===== src/rtl/pong_pkg.sv =====
// Shared Pong constants: screen/paddle geometry (matches the VGA generator), centre point, FSM states.
// Pure declarations; no timing or flow control.
package pong_pkg;

  localparam int SCREEN_W     = 640;
  localparam int SCREEN_H     = 480;
  localparam int BAR_W        = 10;
  localparam int BAR_H        = 40;
  localparam int ADC_BITS     = 12;
  localparam int BALL_DX      = 2;
  localparam int BALL_DY      = 1;
  localparam int SERVE_FRAMES = 60;
  localparam int WIN_SCORE    = 9;
  localparam int BALL_DX_MAX  = 6;

  localparam logic [9:0] CENTRE_X   = 10'(SCREEN_W / 2);
  localparam logic [8:0] CENTRE_Y   = 9'(SCREEN_H / 2);
  localparam logic [8:0] PADDLE_MAX = 9'(SCREEN_H - BAR_H);
  localparam logic [8:0] PADDLE_RST = 9'((SCREEN_H - BAR_H) / 2);

  typedef enum logic [1:0] {
    SERVE     = 2'd0,
    PLAY      = 2'd1,
    GAME_OVER = 2'd2
  } state_e;

endpackage


===== src/rtl/pong_paddle_scale.sv =====
// Maps a raw ADC sample to a paddle top Y: keep the top 9 bits, clamp so the paddle stays on screen.
// Purely combinational; no backpressure.
module pong_paddle_scale
  import pong_pkg::*;
(
  input  logic [ADC_BITS-1:0] adc_i,
  output logic [8:0]          y_o
);

  logic [8:0] shifted;

  assign shifted = adc_i[ADC_BITS-1 -: 9];
  assign y_o     = (shifted > PADDLE_MAX) ? PADDLE_MAX : shifted;

endmodule


===== src/rtl/pong_game_engine.sv =====
// Pong game logic: paddles, ball physics, scoring, serve/game-over FSM; PONG_SPEEDUP_EN adds ball speed-up.
// All state advances on the vsync falling edge; outputs settle 1 clk later. No backpressure (frame-paced).
module pong_game_engine
  import pong_pkg::*;
(
  input  logic                clk,
  input  logic                reset_n,
  input  logic                vga_vs,
  input  logic [ADC_BITS-1:0] adc_p1,
  input  logic [ADC_BITS-1:0] adc_p2,
  input  logic                start_n,
  output logic [15:0]         pongbar1_y,
  output logic [15:0]         pongbar2_y,
  output logic [15:0]         bal_x,
  output logic [15:0]         bal_y,
  output logic [3:0]          score_l,
  output logic [3:0]          score_r,
  output logic                game_over
);

  state_e     state_q, state_d;
  logic       vs_q, tick;
  logic [1:0] start_sync_q;
  logic       start_s;
  logic [9:0] x_q, x_d;
  logic [8:0] y_q, y_d, p1_q, p1_d, p2_q, p2_d, p1_new, p2_new;
  logic       dirx_q, dirx_d, diry_q, diry_d;  // 1 = right / 1 = down
  logic [3:0] sl_q, sl_d, sr_q, sr_d;
  logic [5:0] cnt_q, cnt_d;
  logic [2:0] dx;
  logic [9:0] y_step;
  logic       at_left, at_right, hit_l, hit_r;
  logic       miss, serve_done, restart, win;

  pong_paddle_scale u_scale_p1 (.adc_i(adc_p1), .y_o(p1_new));
  pong_paddle_scale u_scale_p2 (.adc_i(adc_p2), .y_o(p2_new));

  assign tick    = vs_q & ~vga_vs;
  assign start_s = start_sync_q[1];
  assign y_step  = {1'b0, y_q} + 10'(BALL_DY);

  // Collisions use last frame's paddles and the ball Y before this tick's move.
  assign at_left  = !dirx_q && (x_q < 10'(BAR_W) + 10'(dx));
  assign at_right =  dirx_q && (x_q + 10'(dx) > 10'(SCREEN_W - 1 - BAR_W));
  assign hit_l    = (y_q >= p1_q) && ({1'b0, y_q} < {1'b0, p1_q} + 10'(BAR_H));
  assign hit_r    = (y_q >= p2_q) && ({1'b0, y_q} < {1'b0, p2_q} + 10'(BAR_H));
  assign win      = (sl_d == 4'(WIN_SCORE)) || (sr_d == 4'(WIN_SCORE));

`ifdef PONG_SPEEDUP_EN
  logic [2:0] dx_q, dx_d;
  logic [1:0] hits_q, hits_d;
  logic       hit;

  assign dx  = dx_q;
  assign hit = tick && (state_q == PLAY) && ((at_left && hit_l) || (at_right && hit_r));

  always_comb begin
    hits_d = hits_q;
    dx_d   = dx_q;
    if (state_d == SERVE && state_q != SERVE) begin
      hits_d = 2'd0;
      dx_d   = 3'(BALL_DX);
    end else if (hit) begin
      hits_d = hits_q + 2'd1;
      if (hits_q == 2'd3 && dx_q < 3'(BALL_DX_MAX)) dx_d = dx_q + 3'd1;
    end
  end

  always_ff @(posedge clk or negedge reset_n) begin
    if (!reset_n) begin
      dx_q   <= 3'(BALL_DX);
      hits_q <= 2'd0;
    end else begin
      dx_q   <= dx_d;
      hits_q <= hits_d;
    end
  end
`else
  assign dx = 3'(BALL_DX);
`endif

  always_ff @(posedge clk or negedge reset_n) begin
    if (!reset_n) begin
      state_q      <= SERVE;
      vs_q         <= 1'b1;
      start_sync_q <= 2'b11;
      x_q          <= CENTRE_X;
      y_q          <= CENTRE_Y;
      p1_q         <= PADDLE_RST;
      p2_q         <= PADDLE_RST;
      dirx_q       <= 1'b1;
      diry_q       <= 1'b1;
      sl_q         <= 4'd0;
      sr_q         <= 4'd0;
      cnt_q        <= 6'd0;
    end else begin
      state_q      <= state_d;
      vs_q         <= vga_vs;
      start_sync_q <= {start_sync_q[0], start_n};
      x_q          <= x_d;
      y_q          <= y_d;
      p1_q         <= p1_d;
      p2_q         <= p2_d;
      dirx_q       <= dirx_d;
      diry_q       <= diry_d;
      sl_q         <= sl_d;
      sr_q         <= sr_d;
      cnt_q        <= cnt_d;
    end
  end

  always_comb begin
    state_d = state_q;
    case (state_q)
      SERVE:     if (serve_done) state_d = PLAY;
      PLAY:      if (miss) state_d = win ? GAME_OVER : SERVE;
      GAME_OVER: if (restart) state_d = SERVE;
      default:   state_d = SERVE;
    endcase
  end

  always_comb begin
    x_d = x_q;  y_d = y_q;  p1_d = p1_q;  p2_d = p2_q;
    dirx_d = dirx_q;  diry_d = diry_q;
    sl_d = sl_q;  sr_d = sr_q;  cnt_d = cnt_q;
    miss = 1'b0;  serve_done = 1'b0;  restart = 1'b0;
    if (tick) begin
      p1_d = p1_new;
      p2_d = p2_new;
      case (state_q)
        SERVE: begin
          x_d = CENTRE_X;
          y_d = CENTRE_Y;
          if (cnt_q == 6'(SERVE_FRAMES - 1)) begin
            cnt_d      = 6'd0;
            serve_done = 1'b1;
          end else begin
            cnt_d = cnt_q + 6'd1;
          end
        end
        PLAY: begin
          if (diry_q) begin
            if (y_step >= 10'(SCREEN_H - 1)) begin
              y_d = 9'(SCREEN_H - 1);  diry_d = 1'b0;
            end else begin
              y_d = y_step[8:0];
            end
          end else if (y_q <= 9'(BALL_DY)) begin
            y_d = 9'd0;  diry_d = 1'b1;
          end else begin
            y_d = y_q - 9'(BALL_DY);
          end
          if (at_left) begin
            if (hit_l) begin
              x_d = 10'(BAR_W);  dirx_d = 1'b1;
            end else begin
              sr_d = sr_q + 4'd1;  dirx_d = 1'b0;  miss = 1'b1;
            end
          end else if (at_right) begin
            if (hit_r) begin
              x_d = 10'(SCREEN_W - 1 - BAR_W);  dirx_d = 1'b0;
            end else begin
              sl_d = sl_q + 4'd1;  dirx_d = 1'b1;  miss = 1'b1;
            end
          end else begin
            x_d = dirx_q ? x_q + 10'(dx) : x_q - 10'(dx);
          end
          if (miss) begin
            x_d = CENTRE_X;  y_d = CENTRE_Y;  cnt_d = 6'd0;
          end
        end
        default: begin
          x_d = CENTRE_X;
          y_d = CENTRE_Y;
          if (!start_s) begin
            sl_d = 4'd0;  sr_d = 4'd0;  dirx_d = 1'b1;  cnt_d = 6'd0;  restart = 1'b1;
          end
        end
      endcase
    end
  end

  always_comb begin
    game_over = (state_q == GAME_OVER);
  end

  assign pongbar1_y = {7'd0, p1_q};
  assign pongbar2_y = {7'd0, p2_q};
  assign bal_x      = {6'd0, x_q};
  assign bal_y      = {7'd0, y_q};
  assign score_l    = sl_q;
  assign score_r    = sr_q;

endmodule


===== config.mk =====
export PLATFORM = asap7
export DESIGN_NAME = pong_game_engine
export DESIGN_NICKNAME = d
export VERILOG_FILES = /design/src/rtl/pong_pkg.sv /design/src/rtl/pong_paddle_scale.sv /design/src/rtl/pong_game_engine.sv
export SDC_FILE = /design/constraint.sdc
export NUM_CORES = 1
export LEC_CHECK = 0
export ABC_AREA = 1
export BUFFER_PORTS_ARGS = -buffer_cell BUFx2_ASAP7_75t_R
export CORE_UTILIZATION = 40
export CORNER = WC
export DETAILED_ROUTE_END_ITERATION = 6
export PLACE_DENSITY = 0.6
export SYNTH_ARGS = -nofsm -noshare
export SYNTH_HDL_FRONTEND = slang
export SYNTH_SLANG_ARGS = --single-unit

===== constraint.sdc =====
# times in ps, capacitances in fF
create_clock -name clk -period 1095 [get_ports clk]
set_input_delay 219 -clock clk [delete_from_list [all_inputs] [get_ports clk]]
set_output_delay 219 -clock clk [all_outputs]
set_load 10 [all_outputs]

### After elaboration in Yosys (flattened, before gate mapping)

Index checks and enable logic that the tools add are counted.

* $add $sub $neg: 9
* order comparisons: 10
* eq/ne operators: 14
* multiplexer cells: 56
* bitwise logic cells: 3
* reductions and logical operators: 13

Operator list (number)
* $mux W10: 7
* $mux W9: 7
* $mux W4: 9
* $mux W1: 21
* $add A9 B6 Y10 const B: 2
* $lt A9 B10 Y1: 2
* $ge A9 B9 Y1: 2
* $gt A9 B9 Y1 const B: 2
* $mux W6: 3
* $pmux W4 S2: 2
* $pmux W6 S2: 1
* $add A10 B2 Y10 const B: 1
* $add A9 B1 Y10 const B: 1
* $ge A10 B9 Y1 const B: 1
* $gt A10 B10 Y1 const B: 1
* $lt A10 B4 Y1 const B: 1
* $sub A10 B2 Y10 const B: 1
* $le A9 B1 Y1 const B: 1
* $reduce_and A3 Y1: 3
* $sub A9 B1 Y9 const B: 1
* $add A4 B1 Y4 const B: 2
* $eq A4 B4 Y1 const B: 2
* $mux W2: 4
* $add A6 B1 Y6 const B: 1
* 20 further kinds: 27

* register bits after elaboration: 58
* bits of input ports: 28
* output and inout port bits: 73
* word-level logic and storage cells: 117

### Depth between registers and ports, before layout

Gate-level depths: netlist (run 1).

* word-level depth: 13
* gate-level depth with buffers: 19
* mapped depth without buffers: 18

### By module

A second synthesis (run 1) with hierarchy kept.

* cells, all modules: 707
* area, all modules: 81.677 µm²

Modules (own cells, without submodules)
* pong_game_engine: times used 1, cells each 649, area an instance 76.049 µm², sequential area each 21.987 µm²
* pong_paddle_scale: times used 2, cells each 29, area an instance 2.814 µm², sequential area each 0.000 µm²

### Least setup slack after synthesis (run 1)

OpenSTA, ideal clock, no wires.

* path type: register to register
* start: reg p1_q[7]
* end: reg state_q[1]
* setup time: 34.7 ps
* data arrival time: 616.3 ps
* required time: 1060.3 ps
* path slack: 444.1 ps
* stages on the path, launching flop included: 16
* path buffers: 0
* period minus slack after synthesis: 650.9 ps
* cells stage by stage: DFFASRHQNx1 -> INVx1 -> AOI21x1 -> INVx2 -> NAND2x1 -> OAI21x1 -> NAND2x2 -> NOR2x1 -> AOI21x1 -> OAI21x1 -> AND3x2 -> NOR2x2 -> INVx4 -> AND2x4 -> INVx2 -> NAND2x2

* longest elaborated chain between the ends: 12
* elaborated cells between the ends (all ways): 21
* classes of those cells: add/sub: 1; order compare: 2; eq/ne: 2; mux: 13; reduce/logical: 3

RTL lines
* start, declared: line pong_game_engine.sv:26 `logic [8:0] y_q, y_d, p1_q, p1_d, p2_q, p2_d, p1_new, p2_new;`
* start signal, assigned: line pong_game_engine.sv:102 `p1_q <= p1_d;`
* $add A9 B6 Y10: line pong_game_engine.sv:45 `assign hit_l = (y_q >= p1_q) && ({1'b0, y_q} < {1'b0, p1_q} + 10'(BAR_H));`
* $lt A9 B10 Y1: line pong_game_engine.sv:45
* $logic_and A1 B1 Y1 (*): line pong_game_engine.sv:45
* $mux W4: line pong_game_engine.sv:154 `if (hit_l) begin`
* $mux W4: line pong_game_engine.sv:153 `if (at_left) begin`
* $pmux W4 S2: line pong_game_engine.sv:130 `case (state_q)`
* $mux W4: line pong_game_engine.sv:127 `if (tick) begin`
* $eq A4 B4 Y1: line pong_game_engine.sv:47 `assign win = (sl_d == 4'(WIN_SCORE)) || (sr_d == 4'(WIN_SCORE));`
* $logic_or A1 B1 Y1: line pong_game_engine.sv:47
* $mux W2 (2 in series): line pong_game_engine.sv:116 `PLAY: if (miss) state_d = win ? GAME_OVER : SERVE;`
* $pmux W2 S3: line pong_game_engine.sv:114 `case (state_q)`
* end signal, assigned: line pong_game_engine.sv:97 `state_q <= state_d;`
* end, declared: line pong_game_engine.sv:21 `state_e state_q, state_d;`

Every way passes the cells marked *; elsewhere a longest branch is shown, timed or not. The select of a mux whose other input is x is not followed.
A chain may end at the register's enable or synchronous reset.

### Worst setup path after layout (run 1)

* start: reg p1_q[3]
* end: reg state_q[1]

The elaborated chain is that of the path after synthesis.

==> results.yml, run 1 <==
placed_design:
  place_area_um2: 82.9
  preCtsSetupSlack_ps: 389
  gp_congestion: 0.576
  dp_hpwl_um: 1230
  io_buffer_count: 67
routing:
  vias: 5573
  top_layer_used: "M5"
  wl_per_cell_um: 1.82
  drc: 0
  firstDrtPassIters: 4
  wl_m4_um: 98
  m2_length_um: 613
  dr_wl_m3_um: 784
  wl_um: 1550
  antenna_left: 0
  vias_per_cell: 6.53
  dr.first_iter.drc_count: 94
synthesis:
  synthAdderAreaFrac_pct: 0.349
  ys.flop_type: "DFFASRHQNx1"
  ys_seq_elements: 58
  async_flop_share_pct: 100
  yosysUniqueCellTypes: 40
  yosysWarningCount: 1
  mappedNetlistArea_um2: 75.1
  avgSynthCellArea_um2: 0.118
  synthSimpleGateAreaFrac_pct: 27.2
  synth_compound_area_share_pct: 26.7
  synth-seq-area-share_pct: 29.3
  ys_top_cells_by_area: "DFFASRHQNx1 (29%), NAND2x1 (7.7%), NOR2x1 (7.0%)"
  ys_top_cells_by_count: "INVx1 (91), NAND2x1 (66), NOR2x1 (60), DFFASRHQNx1 (58), BUFx2 (47)"
  netlist.area_leader.share_pct: 29.3
  synth_xor_area_share_pct: 4.48
  syn_inst: 635
  synth_comb_area_leader: "simple AND/OR/NAND/NOR gates"
  yosys.area.top_type: "DFFASRHQNx1"
  yosysMostFrequentCell: "INVx1"
clocking:
  h-tree-depth: 3
  clock-sinks: 58
  cts_tree: "built"
  cts_setup_buffers: 0
  clockBufferDepth: 2
  cts-resized-gates: 0
  clock_latency_ps: 91
  path_clk_slew_ps: 32
  cts_buffers: 9
  root_buffer: "BUFx4"
  ctsHoldBuffers: 0
grt:
  grtUsageTotal_pct: 7.81
  grt-ovfl-total: 0
  grt_pass1_wl_um: 2500
  grt_pass1_vias: 5329
  grt_max_degree: 46
power:
  comb_power_share_pct: 61.5
  power_leakage_nw: 843
  net-switching-power_mw: 0.161
  seqPwrFrac_pct: 25.3
  netSwitchingFraction_pct: 50.4
  p_per_area_nw_per_um2: 3770
  total_power_mw: 0.320
  p_int_mw: 0.158
  clock_power_share_pct: 13.2
  peakVddDrop_mv: 0.890
hold_path:
  holdPathEnd: "start_sync_q[1]"
  holdPathStages: 1
  hp-class: "reg -> reg"
  min-delay-start: "start_sync_q[0]"
setup_path:
  r2r_slack_ps: 382
  arrival_ps: 774
  r2r-end: "state_q[1]"
  cp_cell_sequence: "OAI21x1 -> NAND2x1 -> AOI21x1 -> OR2x2 -> NOR2x1 -> NAND2x1 -> AOI21x1 -> OAI21x1 -> AND3x2 -> NOR2x2 -> INVx4 -> AND2x4 -> INVx2 -> NAND2x2"
  crit_type: "reg -> reg"
  crit_fanout: 9
  cp_num_buf_inv: 2
  crit_required_ps: 1156
  cpPeakStageDelay_ps: 146
  cp-start-kind: "flip-flop"
  crit_family: "simple AND/OR/NAND/NOR gates"
  cp-end-kind: "flip-flop"
  r2r.worst_path.cells: 14
  r2r-start: "p1_q[3]"
  cpMaxStageDelayCell: "DFFASRHQNx1"
cells_and_area:
  final_util_pct: 46.0
  num_antenna_cells: 0
  drive_above_1_share_pct: 25.2
  final_area_um2: 84.8
  nNetsFinal: 776
  area_growth_syn_to_layout_pct: 12.9
  fillers: 1073
die:
  die_width_um: 15.7
  die_h_um: 15.7
  initial_core_util_pct: 40.7
  io_pins: 101
  fp.dieArea_um2: 247
  row_count: 50
  core_um2: 184
job:
  maxCapViolations: 0
sta:
  max_freq_ghz: 1.40
  worst_pin_slew_ps: 211
  hold_viol: 0
  slew_viol_final: 0
  tns_ps: 0
  relSlewSlack_pct: 34.2
  setup_viol: 0
  worst_slack_ps: 382
  rsz0062_at_grt: "no"
  fin_crit_ps: 713
  finClkSkew_ps: 6.78
  period_share_pct: 65.1
status:
  status: "completed"
cell type report:
class | instances | area, µm² | share of cell area [%]
multi-input combinational | 416 | 44.1 | 52.0
sequential | 58 | 22.0 | 25.9
timing repair buffer | 70 | 5.13 | 6.05
inverter | 108 | 5.03 | 5.93
tie | 85 | 3.72 | 4.38
tap | 100 | 2.92 | 3.44
clock buffer | 13 | 1.68 | 1.98
clock inverter | 3 | 0.219 | 0.258
cell families after synthesis:
logic type	after synthesis
simple gates	215
compound gates	178
buf+inv	159
flops	58
xor+xnor	21
fa+ha+maj	2
other cells	2
how the worst max path moves through the flow:
stage / slack [ps] / end / depth (start not counted) / from
CTS: 383 / state_q[1] / 14 / p1_q[3]
global route: 352 / cnt_q[0] / 13 / p1_q[3]
floorplan: 444 / state_q[1] / 15 / p1_q[7]
finish: 382 / state_q[1] / 14 / p1_q[3]
detailed placement: 389 / y_q[0] / 11 / p1_q[3]
global placement: 394 / state_q[1] / 14 / p1_q[3]
worst register-to-register path: cells and delay by family (launching register included):
family | cells | stage delay, ps
simple gates | 8 | 277
flops | 1 | 146
compound gates | 4 | 215
buf+inv | 2 | 46
power groups by stage:
stage,registers [mW],logic (mW),clock network (mW)
after floorplan,0.0703,0.186,0
after global placement,0.0817,0.195,0
after detailed placement,0.0818,0.197,0
after CTS,0.0809,0.197,0.0432
after global routing,0.0822,0.206,0.0450
final,0.0807,0.197,0.0422
cells in the final DEF, fill, tap and decap left out, types with 14 or more instances in the layout:
master,synthesis,routed
INVx2,14,14
AOI21x1,37,37
BUFx2,47,68
NOR2x1,60,60
TIEHIx1,1,58
AO21x1,45,45
INVx1,91,91
XOR2x2,18,18
TIELOx1,1,27
DFFASRHQNx1,58,58
NAND2x1,66,66
OAI21x1,36,36
AND2x2,21,21
OA21x2,22,22
AND3x1,31,31
layer usage:
metal  global-route usage (%)  vias to the layer above
M1                          -                     2177
M2                       17.0                     3097
M3                       16.2                      231
M4                       1.99                       68
M5                       2.67                        0
M6                          0                        0
M7                          0                        -
metrics by stage:
stage | hold slack (ps) | cells
after floorplan | 67.2 | 718
after global placement | 67.3 | 837
after detailed placement | 68.6 | 837
after CTS | 68.3 | 853
after global routing | 70.7 | 853
final | 67.5 | 853
sequential cells by signal (all words and copies together), names as in the netlist:
name          cells
x_q              10
p1_q              9
p2_q              9
y_q               9
cnt_q             6
score_l           4
score_r           4
start_sync_q      2
state_q           2
dirx_q            1
diry_q            1
vs_q              1
Power figures use the tool's default switching activity.
==> run 2: changes to the inputs <==
==> constraint.sdc (replaced) <==
# times in ps, capacitances in fF
create_clock -name clk -period 690 [get_ports clk]
set_input_delay 138 -clock clk [delete_from_list [all_inputs] [get_ports clk]]
set_output_delay 138 -clock clk [all_outputs]
set_load 10 [all_outputs]
==> run 2 against run 1 <==
- worst hold slack got worse by 21 ps
- setup slack worse by 340 ps
- global-route usage up 0.13 points
- first-iteration DRC count grew 27%
- via count is 0.18% higher
- wire length increased by 0.52%
- critical path type unchanged
==> results.yml, run 2 (synthesis gave the netlist of run 1 again) <==
clocking:
  clock-sinks: 58
  cts_setup_buffers: 0
  clockBufferDepth: 2
  ctsHoldBuffers: 0
  cts_buffers: 9
  h-tree-depth: 3
  path_clk_slew_ps: 29
  cts-resized-gates: 0
  clock_latency_ps: 91
  root_buffer: "BUFx4"
  cts_tree: "built"
sta:
  period_share_pct: 94.0
  tns_ps: 0
  fin_crit_ps: 649
  hold_viol: 0
  whs_ps: 46.6
  rsz0062_at_grt: "no"
  worst_pin_slew_ps: 244
  max_freq_ghz: 1.54
  setup_viol: 0
  slew_viol_final: 0
  relSlewSlack_pct: 23.7
  finClkSkew_ps: 6.39
routing:
  dr.first_iter.drc_count: 119
  wl_per_cell_um: 1.80
  wl_um: 1560
  firstDrtPassIters: 4
  drc: 0
  vias_per_cell: 6.42
  vias: 5583
  antenna_left: 0
placed_design:
  io_buffer_count: 67
  dp_hpwl_um: 1240
  gp_congestion: 0.590
setup_path:
  cp_cell_sequence: "NOR2x1 -> NAND2x2 -> INVx1 -> NAND3x1 -> NOR2x1 -> AND2x2 -> AOI211x1 -> OAI21x1 -> AND3x2 -> NOR2x2 -> AND3x2 -> NOR2x1 -> AOI211x1"
  cp-start-kind: "flip-flop"
  cpPeakStageDelay_ps: 110
  r2r_slack_ps: 41
  crit_top_cell: "NOR2x1"
  cp_num_buf_inv: 1
  r2r-start: "x_q[2]"
  r2r.worst_path.cells: 13
  crit_fanout: 9
  crit_family: "simple AND/OR/NAND/NOR gates"
  cpMaxStageDelayCell: "DFFASRHQNx1"
  crit_required_ps: 748
  arrival_ps: 706
  crit_type: "reg -> reg"
  cp-end-kind: "flip-flop"
  r2r-end: "cnt_q[4]"
die:
  row_count: 50
  io_pins: 101
  core_um2: 184
  initial_core_util_pct: 40.7
  die_width_um: 15.7
  fp.dieArea_um2: 247
  die_h_um: 15.7
cells_and_area:
  largest_reg_flops: 10
  multi_input_area_um2: 44.1
  layout_commonest_cell: "INVx1"
  seqCellArea_um2: 22.0
  drive_above_1_share_pct: 26.8
  nNetsFinal: 792
  num_antenna_cells: 0
  fillers: 1067
  area_growth_syn_to_layout_pct: 14.6
  regMostFlops: "x_q"
  final_cell_mix: "INVx1 (91), BUFx2 (86), NAND2x1 (66), NOR2x1 (60)"
power:
  comb_power_share_pct: 63.1
  seqPwrFrac_pct: 23.7
  p_per_area_nw_per_um2: 5950
  clock_power_share_pct: 13.3
  peakVddDrop_mv: 1.64
  net-switching-power_mw: 0.255
  power_leakage_nw: 869
  netSwitchingFraction_pct: 49.8
  p_int_mw: 0.256
grt:
  use_m2_pct: 16.6
  grt-ovfl-total: 0
  gr-usage-m4_pct: 2.76
  grtUsageTotal_pct: 7.93
  grt_max_degree: 46
  grt.m3_usage_pct: 16.7
  grt_pass1_vias: 5433
  grt_pass1_wl_um: 2530
  grt.busiest_layer: "M3"
hold_path:
  holdPathEnd: "start_sync_q[0]"
  hp-class: "in -> reg"
  holdPathStages: 1
  min-delay-start: "start_n"
job:
  maxCapViolations: 0
status:
  status: "completed"
-- run 2: how the worst max path moves through the flow --
| stage | from | to | slack [ps] | depth (start not counted) |
|---|---|---|---|---|
| CTS | x_q[2] | cnt_q[4] | 40 | 13 |
| floorplan | p1_q[7] | state_q[1] | 39 | 15 |
| finish | x_q[2] | cnt_q[4] | 41 | 13 |
| global placement | x_q[2] | cnt_q[4] | 53 | 13 |
| global route | x_q[2] | cnt_q[4] | 10 | 13 |
| detailed placement | x_q[2] | cnt_q[4] | 44 | 13 |
-- run 2: layout make-up --
class,count,area share [%]
Multi-Input combinational cell,416,51.3
Tap cell,100,3.39
Timing Repair Buffer,86,7.43
Clock buffer,16,2.24
Sequential cell,58,25.5
Inverter,108,5.84
Tie cell,85,4.32
-- run 2: metal layers --
metal | share of wire [%] | up-vias | wire length (µm)
M1 | - | 2209 | -
M2 | 37 | 3054 | 585
M3 | 50 | 245 | 787
M4 | 7.9 | 75 | 123
M5 | 4.1 | 0 | 64
M6 | 0 | 0 | 0
M7 | 0 | - | 0
-- run 2: metrics by stage --
stage	setup slack, ps	instance area, µm²	utilization [%]	cells	total power [mW]
finish	41.2	86.1	46.7	869	0.512
global placement	52.8	84.2	45.6	853	0.444
CTS	40.0	86.1	46.7	869	0.515
detailed placement	43.8	84.2	45.6	853	0.446
floorplan	39.1	78.8	-	718	0.406
global route	10.1	86.1	46.7	869	0.534
-- run 2: power by group through the flow --
stage	clock (mW)	sequential, mW	combinational (mW)
2_1_floorplan	0	0.111	0.295
3_3_place_gp	0	0.122	0.321
5_1_grt	0.0717	0.123	0.339
6_report	0.0680	0.121	0.323
4_1_cts	0.0694	0.121	0.325
3_5_place_dp	0	0.123	0.324
==> run 3: changes to the inputs <==
--- a/config.mk
+++ b/config.mk
@@ -6,11 +6,11 @@
 export NUM_CORES = 1
 export LEC_CHECK = 0
 export ABC_AREA = 1
-export BUFFER_PORTS_ARGS = -buffer_cell BUFx2_ASAP7_75t_R
 export CORE_UTILIZATION = 40
 export CORNER = WC
 export DETAILED_ROUTE_END_ITERATION = 6
-export PLACE_DENSITY = 0.6
+export DONT_BUFFER_PORTS = 1
+export PLACE_DENSITY = 0.55
 export SYNTH_ARGS = -nofsm -noshare
 export SYNTH_HDL_FRONTEND = slang
 export SYNTH_SLANG_ARGS = --single-unit
==> run 3 against run 2 <==
- clock-buffer cell count decreased by 3
- first-iteration DRC count down 29%
- flip-flop and latch count stayed put
- critical path depth unchanged
- fmax fell by 0.23%
- design area shrank 3.1%
- register-to-register slack about the same
- sequential share of layout area increased by 0.83 points
- combinational power shrank 2%
- largest power group unchanged
==> results.yml, run 3 (synthesis gave the netlist of run 1 again) <==
cells_and_area:
  final_util_pct: 45.2
  largest_reg_flops: 10
  layout_commonest_cell: "INVx1"
  nNetsFinal: 760
  regMostFlops: "x_q"
  area_growth_syn_to_layout_pct: 11.0
  final_cell_mix: "INVx1 (90), NAND2x1 (66), NOR2x1 (60), DFFASRHQNx1 (58), TIEHIx1 (58)"
  fillers: 1016
  final_area_um2: 83.4
  num_antenna_cells: 0
  drive_above_1_share_pct: 23.5
power:
  power_leakage_nw: 822
  peakVddDrop_mv: 1.41
  p_per_area_nw_per_um2: 6000
  total_power_mw: 0.500
setup_path:
  cp-end-kind: "flip-flop"
  arrival_ps: 706
  r2r_slack_ps: 40
  r2r-start: "x_q[2]"
  r2r-end: "cnt_q[4]"
  crit_required_ps: 746
  crit_type: "reg -> reg"
  crit_fanout: 9
  cp-start-kind: "flip-flop"
  r2r.worst_path.cells: 13
routing:
  vias: 5516
  drc: 0
  firstDrtPassIters: 3
  vias_per_cell: 6.61
  antenna_left: 0
  wl_um: 1600
  wl_per_cell_um: 1.91
  dr.first_iter.drc_count: 85
status:
  status: "completed"
grt:
  gr-usage-m4_pct: 2.76
  grt.m3_usage_pct: 16.5
  grt.busiest_layer: "M2"
  grt_pass1_vias: 5219
  use_m2_pct: 17.1
  grt_max_degree: 56
  grtUsageTotal_pct: 8.03
  grt-ovfl-total: 0
  grt_pass1_wl_um: 2530
clocking:
  clock_latency_ps: 92
  h-tree-depth: 3
  root_buffer: "BUFx4"
  clock-sinks: 58
  path_clk_slew_ps: 33
  cts_tree: "built"
  cts_buffers: 9
  clockBufferDepth: 2
placed_design:
  io_buffer_count: 0
  preCtsSetupSlack_ps: 42.2
  dp_hpwl_um: 1270
  gp_congestion: 0.578
  place_area_um2: 81.4
sta:
  slew_viol_final: 0
  rsz0062_at_grt: "no"
  relSlewSlack_pct: 34.2
  worst_pin_slew_ps: 210
  period_share_pct: 94.3
  hold_viol: 0
  max_freq_ghz: 1.54
  worst_slack_ps: 39.7
  tns_ps: 0
  setup_viol: 0
  finClkSkew_ps: 7.82
  fin_crit_ps: 650
die:
  initial_core_util_pct: 40.7
  row_count: 50
  core_um2: 184
  die_width_um: 15.7
  io_pins: 101
  die_h_um: 15.7
  fp.dieArea_um2: 247
hold_path:
  hp-class: "in -> async"
job:
  maxCapViolations: 0
==> run 3: per-layer routing <==
layer / wire length (µm) / up-vias
M1: - / 2143
M2: 600 / 3060
M3: 796 / 250
M4: 129 / 63
M5: 72 / 0
M6: 0 / 0
M7: 0 / -
==> run 3: stage by stage <==
step / std cells / hold WS, ps
2_1_floorplan: 718 / 67.2
3_3_place_gp: 817 / 67.7
3_5_place_dp: 817 / 69.2
4_1_cts: 834 / 0.948
5_1_grt: 835 / 1.07
6_report: 835 / 9.56
==> run 3: worst max-delay path by stage <==
stage / start / endpoint / cells after the start
after floorplan: p1_q[7] / state_q[1] / 15
after global placement: x_q[1] / cnt_q[4] / 13
after detailed placement: x_q[1] / cnt_q[4] / 13
after CTS: x_q[1] / cnt_q[4] / 13
after global routing: x_q[2] / cnt_q[4] / 13
final: x_q[2] / cnt_q[4] / 13
==> run 3: area by class of cell <==
cell class / instances / area (µm²) / share of cell area [%]
multi-input combinational: 416 / 44.1 / 52.9
clock buffer: 13 / 1.57 / 1.89
inverter: 108 / 5.04 / 6.05
clock inverter: 1 / 0.0875 / 0.105
sequential: 58 / 22.0 / 26.4
tap: 100 / 2.92 / 3.50
tie: 85 / 3.72 / 4.46
timing repair buffer: 54 / 3.94 / 4.72
==> run 3: what timing repair did <==
item                       CTS  global route
setup buffers                0             1
resized for setup            0             0
setup endpoints to repair    0             1
hold endpoints to repair     1             0
hold buffers                 3             0
==> run 3: report_power, final <==
part | switching [mW] | internal (mW) | total, mW
registers | 0.0284 | 0.0932 | 0.122
logic | 0.196 | 0.120 | 0.317
clock network | 0.0287 | 0.0332 | 0.0619
==> run 3: critical path: stages (launching register included) <==
cell	delay, ps
DFFASRHQNx1	109
NOR2x1	50
NAND2x2	31
INVx1	24
NAND3x1	47
NOR2x1	34
AND2x2	46
AOI211x1	34
OAI21x1	48
AND3x2	46
NOR2x2	40
AND3x2	62
NOR2x1	19
AOI211x1	23
